==> src/rtl/cpu_defs.sv <==
// Shared opcode, IR field and sequencer state definitions for the 32-bit bus datapath.
// Combinational helpers only; no latency and no flow control.
package cpu_defs;

    localparam int OPCODE_MSB = 31;
    localparam int OPCODE_LSB = 27;
    localparam int RA_MSB     = 26;
    localparam int RA_LSB     = 23;
    localparam int RB_MSB     = 22;
    localparam int RB_LSB     = 19;
    localparam int RC_MSB     = 18;
    localparam int RC_LSB     = 15;

    localparam logic [4:0] OP_LDI  = 5'b00001;
    localparam logic [4:0] OP_ADD  = 5'b00011;
    localparam logic [4:0] OP_SUB  = 5'b00100;
    localparam logic [4:0] OP_AND  = 5'b00101;
    localparam logic [4:0] OP_OR   = 5'b00110;
    localparam logic [4:0] OP_ROR  = 5'b00111;
    localparam logic [4:0] OP_ROL  = 5'b01000;
    localparam logic [4:0] OP_SHR  = 5'b01001;
    localparam logic [4:0] OP_SHRA = 5'b01010;
    localparam logic [4:0] OP_SHL  = 5'b01011;
    localparam logic [4:0] OP_ADDI = 5'b01100;
    localparam logic [4:0] OP_ANDI = 5'b01101;
    localparam logic [4:0] OP_ORI  = 5'b01110;
    localparam logic [4:0] OP_MUL  = 5'b01111;
    localparam logic [4:0] OP_DIV  = 5'b10000;
    localparam logic [4:0] OP_NEG  = 5'b10001;
    localparam logic [4:0] OP_NOT  = 5'b10010;
    localparam logic [4:0] OP_NOP  = 5'b11010;
    localparam logic [4:0] OP_HALT = 5'b11011;

    typedef enum logic [3:0] {
        IDLE, T0, T1, T2, T3, T4, T5, T6, HALT
    } state_e;

    typedef enum logic [2:0] {
        CLS_ALU, CLS_MULDIV, CLS_IMM, CLS_UNARY, CLS_NOP, CLS_HALT, CLS_ILLEGAL
    } instr_class_e;

    function automatic instr_class_e classify(input logic [4:0] op);
        instr_class_e cls;
        cls = CLS_ILLEGAL;
        if (op >= OP_ADD && op <= OP_SHL)                      cls = CLS_ALU;
        else if (op == OP_MUL || op == OP_DIV)                 cls = CLS_MULDIV;
        else if ((op >= OP_ADDI && op <= OP_ORI) || op == OP_LDI) cls = CLS_IMM;
        else if (op == OP_NEG || op == OP_NOT)                 cls = CLS_UNARY;
        else if (op == OP_NOP)                                 cls = CLS_NOP;
        else if (op == OP_HALT)                                cls = CLS_HALT;
        return cls;
    endfunction

    // Immediate forms reuse the matching register-form ALU operation.
    function automatic logic [4:0] imm_alu_op(input logic [4:0] op);
        logic [4:0] alu_op;
        case (op)
            OP_ANDI: alu_op = OP_AND;
            OP_ORI:  alu_op = OP_OR;
            default: alu_op = OP_ADD;
        endcase
        return alu_op;
    endfunction

endpackage

==> src/rtl/reg_field_decoder.sv <==
// 4-bit register field plus enable to a one-hot register select; fields >= NUM_REGS give zero.
// Purely combinational; no backpressure.
module reg_field_decoder #(
    parameter int NUM_REGS = 16
) (
    input  logic [3:0]          field_i,
    input  logic                en_i,
    output logic [NUM_REGS-1:0] onehot_o
);

    always_comb begin
        onehot_o = '0;
        for (int i = 0; i < NUM_REGS; i++) begin
            if (en_i && (int'(field_i) == i)) begin
                onehot_o[i] = 1'b1;
            end
        end
    end

endmodule

==> src/rtl/alu_control_sequencer.sv <==
// Moore control unit: fetch T0-T2, decode on IR, execute T3-T6; outputs decode from state and ir.
// Instruction takes 4-7 cycles plus MEM_WAIT; run only gates the next fetch, HALT exits only via clear.
module alu_control_sequencer
    import cpu_defs::*;
#(
    parameter int MEM_WAIT = 0,
    parameter int NUM_REGS = 16
) (
    input  logic                clock,
    input  logic                clear,
    input  logic                run,
    input  logic [31:0]         ir,
    output logic [NUM_REGS-1:0] rin,
    output logic [NUM_REGS-1:0] rout,
    output logic                PCout,
    output logic                PCin,
    output logic                IncPC,
    output logic                MARin,
    output logic                MDRin,
    output logic                MDRout,
    output logic                IRin,
    output logic                Yin,
    output logic                Zhighin,
    output logic                Zlowin,
    output logic                ZHIout,
    output logic                ZLOout,
    output logic                HIin,
    output logic                LOin,
    output logic                Cout,
    output logic                read,
    output logic [4:0]          operation,
    output logic                instr_done,
    output logic                halted,
    output logic                illegal
);

    localparam int WAIT_W = (MEM_WAIT > 0) ? $clog2(MEM_WAIT + 1) : 1;
    localparam logic [WAIT_W-1:0] WAIT_LAST = WAIT_W'(MEM_WAIT);

    state_e            state_q, state_d;
    logic [WAIT_W-1:0] wait_q, wait_d;
    logic              illegal_q, illegal_d;

    logic [4:0]   op;
    logic [3:0]   ra, rb, rc;
    instr_class_e cls;
    logic         rin_en, rout_en;
    logic [3:0]   rin_sel, rout_sel;

    assign op  = ir[OPCODE_MSB:OPCODE_LSB];
    assign ra  = ir[RA_MSB:RA_LSB];
    assign rb  = ir[RB_MSB:RB_LSB];
    assign rc  = ir[RC_MSB:RC_LSB];
    assign cls = classify(op);

    // Immediate/offset bits are consumed by the datapath through Cout, not here.
    logic unused_imm_bits;
    assign unused_imm_bits = ^ir[RC_LSB-1:0];

    always_ff @(posedge clock) begin
        if (clear) begin
            state_q   <= IDLE;
            wait_q    <= '0;
            illegal_q <= 1'b0;
        end else begin
            state_q   <= state_d;
            wait_q    <= wait_d;
            illegal_q <= illegal_d;
        end
    end

    always_comb begin
        state_d    = state_q;
        wait_d     = wait_q;
        illegal_d  = illegal_q;
        rin_en     = 1'b0;
        rin_sel    = ra;
        rout_en    = 1'b0;
        rout_sel   = rb;
        PCout      = 1'b0;
        PCin       = 1'b0;
        IncPC      = 1'b0;
        MARin      = 1'b0;
        MDRin      = 1'b0;
        MDRout     = 1'b0;
        IRin       = 1'b0;
        Yin        = 1'b0;
        Zhighin    = 1'b0;
        Zlowin     = 1'b0;
        ZHIout     = 1'b0;
        ZLOout     = 1'b0;
        HIin       = 1'b0;
        LOin       = 1'b0;
        Cout       = 1'b0;
        read       = 1'b0;
        operation  = 5'b00000;
        instr_done = 1'b0;
        halted     = 1'b0;

        case (state_q)
            IDLE: if (run) state_d = T0;
            T0: begin
                PCout   = 1'b1;
                MARin   = 1'b1;
                IncPC   = 1'b1;
                Zlowin  = 1'b1;
                state_d = T1;
            end
            T1: begin
                read  = 1'b1;
                MDRin = 1'b1;
                // The incremented PC is written back once, not on every wait cycle.
                if (wait_q == '0) begin
                    ZLOout = 1'b1;
                    PCin   = 1'b1;
                end
                if (wait_q == WAIT_LAST) begin
                    wait_d  = '0;
                    state_d = T2;
                end else begin
                    wait_d = wait_q + WAIT_W'(1);
                end
            end
            T2: begin
                MDRout  = 1'b1;
                IRin    = 1'b1;
                state_d = T3;
            end
            T3: begin
                case (cls)
                    CLS_ALU, CLS_MULDIV, CLS_IMM: begin
                        rout_en = 1'b1;
                        Yin     = 1'b1;
                        state_d = T4;
                    end
                    CLS_UNARY: begin
                        rout_en   = 1'b1;
                        operation = op;
                        Zlowin    = 1'b1;
                        state_d   = T4;
                    end
                    CLS_NOP:  instr_done = 1'b1;
                    CLS_HALT: state_d = HALT;
                    default: begin
                        illegal_d = 1'b1;
                        state_d   = HALT;
                    end
                endcase
            end
            T4: begin
                state_d = T5;
                case (cls)
                    CLS_ALU, CLS_MULDIV: begin
                        rout_en   = 1'b1;
                        rout_sel  = rc;
                        operation = op;
                        Zlowin    = 1'b1;
                        Zhighin   = (cls == CLS_MULDIV);
                    end
                    CLS_IMM: begin
                        Cout      = 1'b1;
                        Zlowin    = 1'b1;
                        operation = imm_alu_op(op);
                    end
                    CLS_UNARY: begin
                        ZLOout     = 1'b1;
                        rin_en     = 1'b1;
                        instr_done = 1'b1;
                    end
                    default: state_d = IDLE;
                endcase
            end
            T5: begin
                case (cls)
                    CLS_MULDIV: begin
                        ZLOout  = 1'b1;
                        LOin    = 1'b1;
                        state_d = T6;
                    end
                    CLS_ALU, CLS_IMM: begin
                        ZLOout     = 1'b1;
                        rin_en     = 1'b1;
                        instr_done = 1'b1;
                    end
                    default: state_d = IDLE;
                endcase
            end
            T6: begin
                ZHIout     = 1'b1;
                HIin       = 1'b1;
                instr_done = 1'b1;
            end
            HALT:    halted = 1'b1;
            default: state_d = IDLE;
        endcase

        if (instr_done) begin
            state_d = run ? T0 : IDLE;
        end
    end

    assign illegal = illegal_q;

    reg_field_decoder #(.NUM_REGS(NUM_REGS)) u_rin_dec (
        .field_i  (rin_sel),
        .en_i     (rin_en),
        .onehot_o (rin)
    );

    reg_field_decoder #(.NUM_REGS(NUM_REGS)) u_rout_dec (
        .field_i  (rout_sel),
        .en_i     (rout_en),
        .onehot_o (rout)
    );

    a_single_bus_driver: assert property (@(posedge clock) disable iff (clear)
        $onehot0({PCout, MDRout, ZLOout, ZHIout, Cout, |rout}));

endmodule

==> config.mk <==
export PLATFORM = ihp-sg13g2
export DESIGN_NAME = alu_control_sequencer
export DESIGN_NICKNAME = d
export VERILOG_FILES = /design/src/rtl/cpu_defs.sv /design/src/rtl/reg_field_decoder.sv /design/src/rtl/alu_control_sequencer.sv
export SDC_FILE = /design/constraint.sdc
export NUM_CORES = 1
export LEC_CHECK = 0
export BUFFER_PORTS_ARGS = -buffer_cell sg13g2_buf_1
export CAP_MARGIN = 30
export CELL_PAD_IN_SITES_DETAIL_PLACEMENT = 2
export CELL_PAD_IN_SITES_GLOBAL_PLACEMENT = 2
export CORE_MARGIN = 35
export CORE_UTILIZATION = 25
export DETAILED_ROUTE_END_ITERATION = 8
export PLACE_DENSITY = 0.89
export SETUP_SLACK_MARGIN = 0.3
export SYNTH_ARGS = -nofsm -noshare
export SYNTH_HDL_FRONTEND = slang
export SYNTH_SLANG_ARGS = --single-unit
==> constraint.sdc <==
create_clock -name clock -period 3.2 [get_ports clock]
set_input_delay 0 -clock clock [delete_from_list [all_inputs] [get_ports clock]]
set_output_delay 0 -clock clock [all_outputs]
set_load 0.02 [all_outputs]
---- Word level (Yosys, flattened, before mapping) ----
Cells that the tools add are included.
word-level totals
  bits in registers ....................... 6
  input port bits ......................... 35
  output and inout bits ................... 56
cells by class
  add/subtract/negate cells ............... 1
  magnitude comparators ................... 4
  equal/unequal tests ..................... 57
  mux-type cells .......................... 78
  bitwise operators ....................... 1
  reduce and logical (&&, ||, !) cells .... 49
operator list
  kind                                                             count
  == test 4 bit (second input constant)                            17
  two-way mux 1 bit                                                54
  == test 4 x 3 -> 1 bit (second input constant)                   12
  logical AND 1 bit                                                34
  case mux 4 bit (8 select lines)                                  1
  == test 5 bit (second input constant)                            5
  == test 4 x 2 -> 1 bit (second input constant)                   6
  two-way mux 4 bit                                                5
  case mux 5 bit (2 select lines)                                  2
  case mux 4 bit (2 select lines)                                  2
  == test 5 x 4 -> 1 bit (second input constant)                   3
  two-way mux 3 bit                                                5
  == test 4 x 1 -> 1 bit (second input constant)                   3
  zero test 4 bit                                                  3
  != test 3 bit (second input constant)                            4
  less-or-equal comparator 5 x 4 -> 1 bit (second input constant)  2
  == test 3 x 2 -> 1 bit (second input constant)                   2
  == test 3 bit (second input constant)                            2
  case mux 1 bit (3 select lines)                                  2
  case mux 3 bit (2 select lines)                                  1
  OR reduction 2 bit                                               3
  OR reduction 6 bit                                               1
  == test 5 x 1 -> 1 bit (second input constant)                   1
  >= comparator 5 x 2 -> 1 bit (second input constant)             1
  15 further kinds                                                 19

---- Depth between registers and ports, before layout ----
Gate-level depths: netlist of the first run.
  depth after elaboration ................. 14
  gate-level depth with buffers ........... 8
  depth with buffers taken out ............ 5

---- Modules after synthesis ----
Synthesis of the first run repeated with hierarchy kept, for this count alone.
second synthesis, totals
  cell total of the unflattened synthesis .. 176
  area, all modules ....................... 1939.5 um2
by module, submodules not included
  module                 times used  cells each  area each (um2)  sequential area each (um2)
  alu_control_sequencer  1           130         1525.8           244.9
  reg_field_decoder      2           23          206.8            0.0

---- Worst setup path before layout of the first run ----
Ideal clock, no wire load.
  path type ............................... reg2out
  start ................................... register state_q[1]
  end ..................................... output rin[0]
  data arrival time ....................... 1179 ps
  data required time ...................... 3200 ps
  slack ................................... 2021 ps
  cell stages (with the launch flop) ...... 8
  cell sequence ........................... dfrbpq_1 buf_16 nand2b_2 nor2_1 a22oi_1 or2_1 buf_4 nor4_1
on the way
  cells in the longest elaborated chain, start to end .. 4
  elaborated cells between the ends (all ways) .. 5
  classes of those cells .................. eq/ne (2); mux (2); reduce/logical (1)
ends and longest elaborated chain
  what                                 line                          text
  start, declared                      alu_control_sequencer.sv:40   state_e state_q, state_d;
  start signal, assigned               alu_control_sequencer.sv:66   state_q <= state_d;
  == test 4 x 3 -> 1 bit               alu_control_sequencer.sv:100  case (state_q)
  case mux 1 bit (2 select lines) (*)  alu_control_sequencer.sv:100
  logical AND 1 bit (*)                reg_field_decoder.sv:14       if (en_i && (int'(field_i) == i)) begin
  two-way mux 1 bit (*)                reg_field_decoder.sv:14
  end, declared                        alu_control_sequencer.sv:13   output logic [NUM_REGS-1:0] rin,
Every way passes the cells marked *; elsewhere a longest branch is shown, timed or not.

---- Final worst setup path of the first run ----
  start ................................... register state_q[3]
  end ..................................... output rout[13]
on the way
  cells in the longest elaborated chain, start to end .. 5
  elaborated cells between the ends (all ways) .. 7
  classes of those cells .................. eq/ne (3); mux (3); reduce/logical (1)
ends and longest elaborated chain
  what                    line                          text
  == test 4 x 3 -> 1 bit  alu_control_sequencer.sv:100
  two-way mux 4 bit       alu_control_sequencer.sv:100
  == test 4 x 3 -> 1 bit  reg_field_decoder.sv:14
  logical AND 1 bit (*)   reg_field_decoder.sv:14
  two-way mux 1 bit (*)   reg_field_decoder.sv:14
  end, declared           alu_control_sequencer.sv:14   output logic [NUM_REGS-1:0] rout,
Marks and branches as above.

==> impl_metrics.tcl, run 1 <==
set metrics [dict create \
    rrSetupSlack_ns 2.02 \
    cp_top_family "simple AND/OR/NAND/NOR gates" \
    cp_common_cell "buf_1" \
    yosys_warnings 1 \
    endpoint_kind "output pin" \
    root_buffer "buf_4" \
    min_from "run" \
    outcome "completed" \
    syn2layout_area_growth_pct 19.8 \
    clockPowerShare 0.224 \
    power.leakage_nw 363 \
    worstSkewPairLatency_ns 0.16 \
    setup_violations 0 \
    p_seq_frac 0.385 \
    netlist_top_cells_count "22 x and2_1, 22 x nor3_1, 16 x o21ai_1, 14 x a21oi_1, 14 x nand2_1" \
    tap-cell-count 0 \
    die_area_um2 27100 \
    start_kind "flip-flop" \
    powerDensity_nw_per_um2 89.5 \
    reg2regPathDepth 5 \
    dieWidth_um 165 \
    drv_slew 0 \
    ys_seq_area_frac 0.109 \
    hold_path_depth 3 \
    cp.required_ns 3.20 \
    cts_hold_buf 1 \
    antenna_cells 0 \
    combPwrFrac 0.391 \
    min_period_ns 1.59 \
    synth_area_leader_cell "dfrbpq_1" \
    synth.area.top_cells "dfrbpq_1 11%, and2_1 8.9%, nor3_1 8.9%, o21ai_1 6.5%, a21oi_1 5.7%" \
    peakVddDrop_uv 1520 \
    initialDrtViolationCount 59 \
    num_io_pins 91 \
    layout-drive-gt1-share 0.0463 \
    reg2reg_from "state_q[3]" \
    whs_endpoint "state_q[0]" \
    switchingPower_mw 0.0836 \
    clkSinkCount 5 \
    fp-row-count 24 \
    grt.total_usage 0.0415 \
    cts.path.max_buffers 2 \
    place_congestion 0.542 \
    power_mw 0.240 \
    finalNetCount 317 \
    switching_share 0.348 \
    cp_max_fo 8 \
    grt_pass1_wl_um 12500 \
    drv_fanout 0 \
    grt_pass1_vias 1767 \
    cts_buffers 3 \
    wire_per_inst_um 30.6 \
    clk_pin_slew_ns 0.03 \
    drt-total-wl_um 8590 \
    antenna_found_initial 0 \
    fin_setup_tns_ns 0 \
    avgSynthCellArea_um2 10.9 \
    worst_pin_slew_ns 0.396 \
    cts_resized 0 \
    internal_power_mw 0.156 \
    core_area_um2 8580 \
    start_util 0.261 \
    via_per_inst 5.74 \
    cap_violations 0 \
    crit_type "flip-flop to output pin" \
    startpoint "state_q[3]" \
    hold_viol 0 \
    grt_max_degree 9 \
    synth_ff_type "dfrbpq_1" \
    fill_cells 686 \
    gr-total-overflow 0 \
    fin_util 0.313 \
    path_cells "nand2b_2 > nor3_2 > a22oi_1 > buf_1 > o21ai_1 > and2_1 > buf_1" \
    hold_path_class "input port to flip-flop" \
    clock_skew_ns 0.00171 \
    remaining_drc_errors 0 \
    period_share 0.498 \
    slew_headroom 0.842 \
    die_y_um 165 \
    vias 1613 \
    max_freq_mhz 628 \
    synth-seq-cells 5 \
    holdWs_ns 0.0289 \
    yosysTopAreaCellShare 0.109 \
    rsz0062_at_grt "no" \
    syn_inst 205 \
    synth.distinct_cells 31 \
    dp_hpwl_um 7620 \
    portBuffers 75 \
    arrival_ns 1.59 \
    r2r_end "state_q[0]" \
    detail-route-antenna-nets 0 \
    drt_pass1_iterations 4 \
    postCtsSetupBuffers 0 \
    htree_levels 1 \
    cts_tree "done" \
    worst_path_max_delay_cell "a22oi_1" \
    crit_buf_inv 2 \
    netlist_area_um2 2240 \
    slowest_delay_ns 0.24 \
]
## power groups by stage
stage                     clock [mW]  sequential, mW  combinational [mW]
final                         0.0537          0.0926              0.0940
after global routing          0.0581          0.0930               0.106
after CTS                     0.0541          0.0926              0.0963
after detailed placement           0          0.0934              0.0948
after global placement             0          0.0934              0.0910
after floorplan                    0          0.0932              0.0732
## layer usage
layer / vias to the layer above / GRT usage / wire length, um
Metal1: 859 / - / -
Metal2: 743 / 0.104 / 4750
Metal3: 11 / 0.0658 / 3790
Metal4: 0 / 0 / 52
Metal5: - / 0 / 0
## final cells by class
| cell class | instances | area, um^2 | share of cell area |
|---|---|---|---|
| flip-flops and latches | 5 | 245 | 0.0913 |
| repair buffers | 87 | 640 | 0.239 |
| inverters | 12 | 65.3 | 0.0243 |
| clock buffers | 3 | 43.5 | 0.0162 |
| multi-input cells | 168 | 1650 | 0.614 |
| tie cells | 5 | 36.3 | 0.0135 |
| clock inverters | 1 | 5.44 | 0.00203 |
## how the worst max path moves through the flow
| stage | to | cells after the start |
|---|---|---|
| 6_report | rout[13] | 7 |
| 4_1_cts | rout[13] | 7 |
| 5_1_grt | rout[13] | 7 |
| 3_5_place_dp | rout[13] | 7 |
| 3_3_place_gp | rout[8] | 7 |
| 2_1_floorplan | rin[0] | 7 |
## cell families (layout without fill, tap and decap cells)
logic type | count (synthesis) | count (layout) | share of synthesized area
flops | 5 | 5 | 0.109
compound gates | 39 | 39 | 0.169
buf+inv | 31 | 103 | 0.152
simple gates | 125 | 125 | 0.533
xor+xnor | 1 | 1 | 0.00648
mux | 3 | 3 | 0.0267
other cells | 1 | 5 | 0.00324
## worst reg2reg max path: stages (launching register included)
cell	delay, ns
dfrbpq_1	0.19
buf_1	0.16
nor4_1	0.32
a21oi_1	0.17
and2_1	0.12
o21ai_1	0.08
## placed cells by master (no fill, tap or decap), drive strengths merged, types with 3 or more instances in the layout
| cell type | count |
|---|---|
| dfrbpq | 5 |
| a21o | 5 |
| inv | 13 |
| nand3 | 7 |
| nor2 | 9 |
| or2 | 4 |
| tiehi | 5 |
| nor3 | 23 |
| buf | 89 |
| mux2 | 3 |
| nand4 | 7 |
| nor2b | 12 |
| and2 | 22 |
| o21ai | 16 |
| a22oi | 4 |
| nand2b | 11 |
| nor4 | 11 |
| a21oi | 14 |
| nand2 | 14 |
## state kept, by name (all words and copies together), names as in the netlist
signal,flops
illegal,1
state_q,4
## through the flow
| step | setup slack, ns | cells | area (um^2) |
|---|---|---|---|
| CTS | 1.57 | 281 | 2680 |
| global route | 1.42 | 281 | 2680 |
| detailed placement | 1.75 | 276 | 2620 |
| floorplan | 2.02 | 209 | 2270 |
| finish | 1.61 | 281 | 2680 |
| global placement | 1.83 | 276 | 2620 |
(Power assumes the default switching activity.)
==> run 2: changes to the inputs <==
--- a/config.mk
+++ b/config.mk
@@ -5,14 +5,15 @@
 export SDC_FILE = /design/constraint.sdc
 export NUM_CORES = 1
 export LEC_CHECK = 0
+export ABC_AREA = 1
 export BUFFER_PORTS_ARGS = -buffer_cell sg13g2_buf_1
 export CAP_MARGIN = 30
 export CELL_PAD_IN_SITES_DETAIL_PLACEMENT = 2
 export CELL_PAD_IN_SITES_GLOBAL_PLACEMENT = 2
 export CORE_MARGIN = 35
-export CORE_UTILIZATION = 25
+export CORE_UTILIZATION = 17
 export DETAILED_ROUTE_END_ITERATION = 8
-export PLACE_DENSITY = 0.89
+export PLACE_DENSITY = 0.79
 export SETUP_SLACK_MARGIN = 0.3
 export SYNTH_ARGS = -nofsm -noshare
 export SYNTH_HDL_FRONTEND = slang
==> constraint.sdc (replaced) <==
create_clock -name clock -period 1.45 [get_ports clock]
set_input_delay 0 -clock clock [delete_from_list [all_inputs] [get_ports clock]]
set_output_delay 0 -clock clock [all_outputs]
set_load 0.02 [all_outputs]
==> impl_metrics.tcl, run 2 <==
set metrics [dict create \
    drt_pass1_iterations 4 \
    antenna_found_initial 0 \
    synth_area_leader_cell "dfrbpq_1" \
    finalNetCount 328 \
    fp-row-count 25 \
    rsz0062_at_grt "yes" \
    die_area_um2 29200 \
    tap-cell-count 0 \
    cts.path.max_buffers 2 \
    remaining_drc_errors 0 \
    internal_power_mw 0.326 \
    drt-total-wl_um 8900 \
    htree_levels 1 \
    antenna_cells 0 \
    yosys_warnings 1 \
    hold_viol 0 \
    root_buffer "buf_4" \
    peakVddDrop_uv 936 \
    syn2layout_area_growth_pct 75.5 \
    routed-wl-metal3_um 4330 \
    final_area_um2 3040 \
    num_io_pins 91 \
    dp_slack_ns 0.0991 \
    wl_metal4_um 0 \
    maxUsedRoutingLayer "Metal3" \
    endpoint_kind "output pin" \
    detail-route-antenna-nets 0 \
    cts_tree "done" \
    max_freq_mhz 718 \
    crit_type "flip-flop to output pin" \
    combPwrFrac 0.331 \
    synth_ff_type "dfrbpq_1" \
    dieWidth_um 171 \
    largest_reg_flops 4 \
    min_from "run" \
    whs_endpoint "state_q[0]" \
    outcome "completed" \
    clock_skew_ns 0.00425 \
    dp_hpwl_um 7490 \
    grt_max_degree 9 \
    instances_no_fill 292 \
    worstSkewPairLatency_ns 0.16 \
    cp_max_fo 4 \
    vias 1464 \
    worst_pin_slew_ns 0.250 \
    cts_buffers 3 \
    clkSinkCount 5 \
    reg2reg_from "state_q[3]" \
    wl_metal2_um 4580 \
    drv_slew 0 \
    slew_headroom 0.900 \
    arrival_ns 1.39 \
    final_common_cell "buf_1" \
    place_congestion 0.575 \
    switchingPower_mw 0.148 \
    netlist_area_um2 1730 \
    switching_share 0.313 \
    synth.distinct_cells 23 \
    power_mw 0.475 \
    dp.cells 262 \
    worst_slack_ns 0.0567 \
    syn_inst 186 \
    cap_violations 0 \
    hold_path_depth 4 \
    powerDensity_nw_per_um2 156 \
    yosysTopAreaCellShare 0.142 \
    min_period_ns 1.39 \
    grt_pass1_wl_um 12300 \
    reg2regPathDepth 11 \
    hold_path_class "input port to flip-flop" \
    wire_per_inst_um 30.5 \
    core_area_um2 9530 \
    start_util 0.182 \
    layout-drive-gt1-share 0.356 \
    portBuffers 75 \
    power.leakage_nw 416 \
    setup_violations 0 \
    synth.area.top_cells "dfrbpq_1 14%, nor2_1 14%, nor3_1 12%, nand2_1 11%, nand3_1 10%" \
    start_kind "flip-flop" \
    largest-register "state_q" \
    clk_pin_slew_ns 0.03 \
    rrSetupSlack_ns 0.36 \
    period_share 0.961 \
    place_area_um2 2270 \
    p_seq_frac 0.420 \
    die_y_um 171 \
    netlist_top_cells_count "33 x nor2_1, 27 x nand2_1, 24 x inv_1, 23 x nor3_1, 19 x nand3_1" \
    r2r_end "state_q[0]" \
    ys_seq_area_frac 0.142 \
    gr-total-overflow 0 \
    drv_fanout 0 \
    yosys.cell_count.top_type "nor2_1" \
    cp.required_ns 1.45 \
    synth-seq-cells 5 \
    final_cell_mix "55 x buf_1, 26 x buf_2, 22 x nand2_1" \
    via_per_inst 5.01 \
    clockPowerShare 0.249 \
    initialDrtViolationCount 44 \
    grt_pass1_vias 1605 \
    grt.total_usage 0.0391 \
    avgSynthCellArea_um2 9.31 \
]
[run 2: worst max path at each step]
stage | from | to | slack [ns]
after global placement | ir[30] | rout[8] | 0.18
final | state_q[3] | rout[12] | 0.06
after floorplan | state_q[3] | rout[10] | 0.36
after global routing | state_q[3] | rout[1] | -0.07
after detailed placement | ir[28] | rout[5] | 0.1
after CTS | state_q[3] | rout[13] | 0.07
[run 2: worst max-delay path, cell delays in order (launching register included)]
cell      delay (ns)
dfrbpq_2        0.19
inv_4           0.03
nand2_2         0.05
nor3_2          0.11
nand2_2         0.11
buf_4           0.10
buf_8           0.07
nand2b_1        0.04
o21ai_1         0.07
buf_2           0.10
inv_2           0.04
nand2_2         0.10
nor2_1          0.11
buf_2           0.12
[run 2: layout make-up]
class / count / area [um^2]
inverter: 28 / 178
timing repair buffer: 107 / 1180
tie: 5 / 36.3
clock inverter: 1 / 5.44
sequential: 5 / 250
clock buffer: 3 / 43.5
multi-input combinational: 143 / 1350
fill: 735 / 6490
[run 2: cells by family after synthesis]
kind of cell	Yosys count	share of synthesized area
and+or+nand+nor	125	0.614
buffers and inverters	37	0.144
AOI/OAI and AO/OA	18	0.0964
DFF	5	0.142
other	1	0.00419
[run 2: per-stage QoR]
step | setup TNS [ns] | hold WS [ns] | util
finish | 0 | 0.105 | 0.319
global route | -0.536 | 0.132 | 0.319
CTS | 0 | 0.0990 | 0.294
detailed placement | 0 | 0.153 | 0.238
global placement | 0 | 0.152 | 0.238
floorplan | 0 | 0.0527 | -
[run 2: layer usage]
| layer | vias up | GRT usage |
|---|---|---|
| Metal2 | 667 | 0.0914 |
| Metal5 | - | 0 |
| Metal4 | 0 | 0 |
| Metal3 | 0 | 0.0672 |
| Metal1 | 797 | - |
[run 2: what timing repair did]
item / 4_1_cts / 5_1_grt
setup endpoints to repair: 39 / 49
setup buffers: 17 / 8
hold buffers: 1 / 0
pin swaps: 15 / 18
resized for setup: 66 / 28
hold endpoints to repair: 2 / 0
[run 2: power by group through the flow]
stage / sequential (mW) / clock [mW] / combinational (mW)
floorplan: 0.199 / 0 / 0.0877
global placement: 0.199 / 0 / 0.134
detailed placement: 0.200 / 0 / 0.139
CTS: 0.198 / 0.121 / 0.145
global route: 0.200 / 0.130 / 0.177
finish: 0.199 / 0.118 / 0.157
==> run 3: changes to the inputs <==
--- a/config.mk
+++ b/config.mk
@@ -14,6 +14,7 @@
 export CORE_UTILIZATION = 17
 export DETAILED_ROUTE_END_ITERATION = 8
 export PLACE_DENSITY = 0.79
+export RECOVER_POWER = 25
 export SETUP_SLACK_MARGIN = 0.3
 export SYNTH_ARGS = -nofsm -noshare
 export SYNTH_HDL_FRONTEND = slang
==> impl_metrics.tcl, run 3 (synthesized netlist as in run 2, its figures left out) <==
set metrics [dict create \
    layout-drive-gt1-share 0.346 \
    hold_path_class "input port to flip-flop" \
    regArea_um2 250 \
    period_share 0.960 \
    core_area_um2 9530 \
    portBuffers 75 \
    start_kind "flip-flop" \
    die_area_um2 29200 \
    min_period_ns 1.39 \
    arrival_ns 1.39 \
    r2r_end "state_q[3]" \
    clkSinkCount 5 \
    crit_buf_inv 6 \
    cp.required_ns 1.45 \
    slowest_delay_ns 0.19 \
    vias 1466 \
    fin_setup_tns_ns 0 \
    final_cell_mix "56 x buf_1, 25 x buf_2, 22 x inv_1, 22 x nand2_1, 20 x nor3_1" \
    reg2reg_from "state_q[3]" \
    grt_pass1_vias 1605 \
    endpoint_kind "output pin" \
    largest_reg_flops 4 \
    wire_per_inst_um 30.5 \
    power.leakage_nw 416 \
    min_from "run" \
    cts.path.max_buffers 2 \
    gr-total-overflow 0 \
    antenna_cells 0 \
    worstSkewPairLatency_ns 0.16 \
    slew_headroom 0.838 \
    hold_path_depth 4 \
    initialDrtViolationCount 49 \
    reg2regPathDepth 10 \
    cp_common_cell "nand2_2" \
    largest-register "state_q" \
    dp_hpwl_um 7490 \
    grt_max_degree 9 \
    fp-row-count 25 \
    clk_pin_slew_ns 0.03 \
    grt.total_usage 0.0391 \
    worst_path_max_delay_cell "dfrbpq_2" \
    syn2layout_area_growth_pct 74.8 \
    tap-cell-count 0 \
    rsz0062_at_grt "yes" \
    cp_top_family "simple AND/OR/NAND/NOR gates" \
    final_common_cell "buf_1" \
    path_cells "inv_4 > nand2_2 > nor3_2 > nand2_2 > buf_4 > buf_8 > nand2b_1 > o21ai_1 > buf_2 > inv_2 > nand2_2 > nor2_1 > buf_2" \
    outcome "completed" \
    worst_slack_ns 0.0581 \
    cp_max_fo 4 \
    fill_cells 737 \
    grt_pass1_wl_um 12300 \
    worst_pin_slew_ns 0.406 \
    drt_pass1_iterations 4 \
    cts_tree "done" \
    htree_levels 1 \
    rrSetupSlack_ns 0.33 \
    dp_slack_ns 0.0991 \
    powerDensity_nw_per_um2 156 \
    cap_violations 0 \
    clock_skew_ns 0.00425 \
    holdWs_ns 0.105 \
    start_util 0.182 \
    via_per_inst 5.02 \
    drv_slew 0 \
    root_buffer "buf_4" \
    drt-total-wl_um 8900 \
    crit_type "flip-flop to output pin" \
    max_freq_mhz 718 \
    whs_endpoint "state_q[0]" \
    die_y_um 171 \
    detail-route-antenna-nets 0 \
    peakVddDrop_uv 926 \
    antenna_found_initial 0 \
    remaining_drc_errors 0 \
    num_io_pins 91 \
    place_congestion 0.575 \
    cts_buffers 3 \
    drv_fanout 0 \
    multi_input_area_um2 1340 \
    setup_violations 0 \
    finalNetCount 328 \
    dieWidth_um 171 \
    hold_viol 0 \
    fin_util 0.318 \
]
==> run 3: power by group <==
| group | internal [mW] | switching (mW) |
|---|---|---|
| sequential | 0.196 | 0.00317 |
| combinational | 0.0521 | 0.104 |
| clock | 0.0774 | 0.0404 |
==> run 3: how the worst max path moves through the flow <==
stage,start,end,cells past startpoint
after floorplan,state_q[3],rout[10],8
after global placement,ir[30],rout[8],10
after detailed placement,ir[28],rout[5],12
after CTS,state_q[3],rout[13],11
after global routing,state_q[3],rout[1],11
final,state_q[3],rout[12],13
==> run 3: worst reg2reg max path, stage delays in order (launching register included) <==
cell and delay [ns]:
dfrbpq_2 0.19, inv_4 0.03, nand2_2 0.03, buf_1 0.07, buf_1 0.11, nor2_2 0.08, a21oi_1 0.08, nand3_1 0.17
inv_1 0.09, a21oi_1 0.07, nor2_1 0.07
==> run 3: per-layer routing <==
metal / track usage / routed length [um] / share of wire / vias up
Metal5: 0 / 0 / 0 / -
Metal4: 0 / 27 / 0.0030 / 0
Metal3: 0.0672 / 4320 / 0.49 / 4
Metal2: 0.0914 / 4550 / 0.51 / 665
Metal1: - / - / - / 797
==> run 3: final cells by class <==
type                    instances  share of cell area
multi-input cells             143               0.442
inverters                      28              0.0582
repair buffers                107               0.388
clock buffers                   3              0.0144
tie cells                       5              0.0120
flip-flops and latches          5              0.0827
clock inverters                 1             0.00180
==> run 3: timing repair <==
action	4_1_cts	5_1_grt
pin swaps	15	18
resized for setup	66	28
hold endpoints to repair	2	0
setup buffers	17	8
setup endpoints to repair	39	49
hold buffers	1	0
==> run 3: per-stage QoR <==
stage / total power, mW / instance area, um^2 / instances
floorplan: 0.286 / 1760 / 190
global placement: 0.333 / 2270 / 262
detailed placement: 0.338 / 2270 / 262
CTS: 0.465 / 2800 / 284
global route: 0.505 / 3030 / 292
finish: 0.473 / 3030 / 292
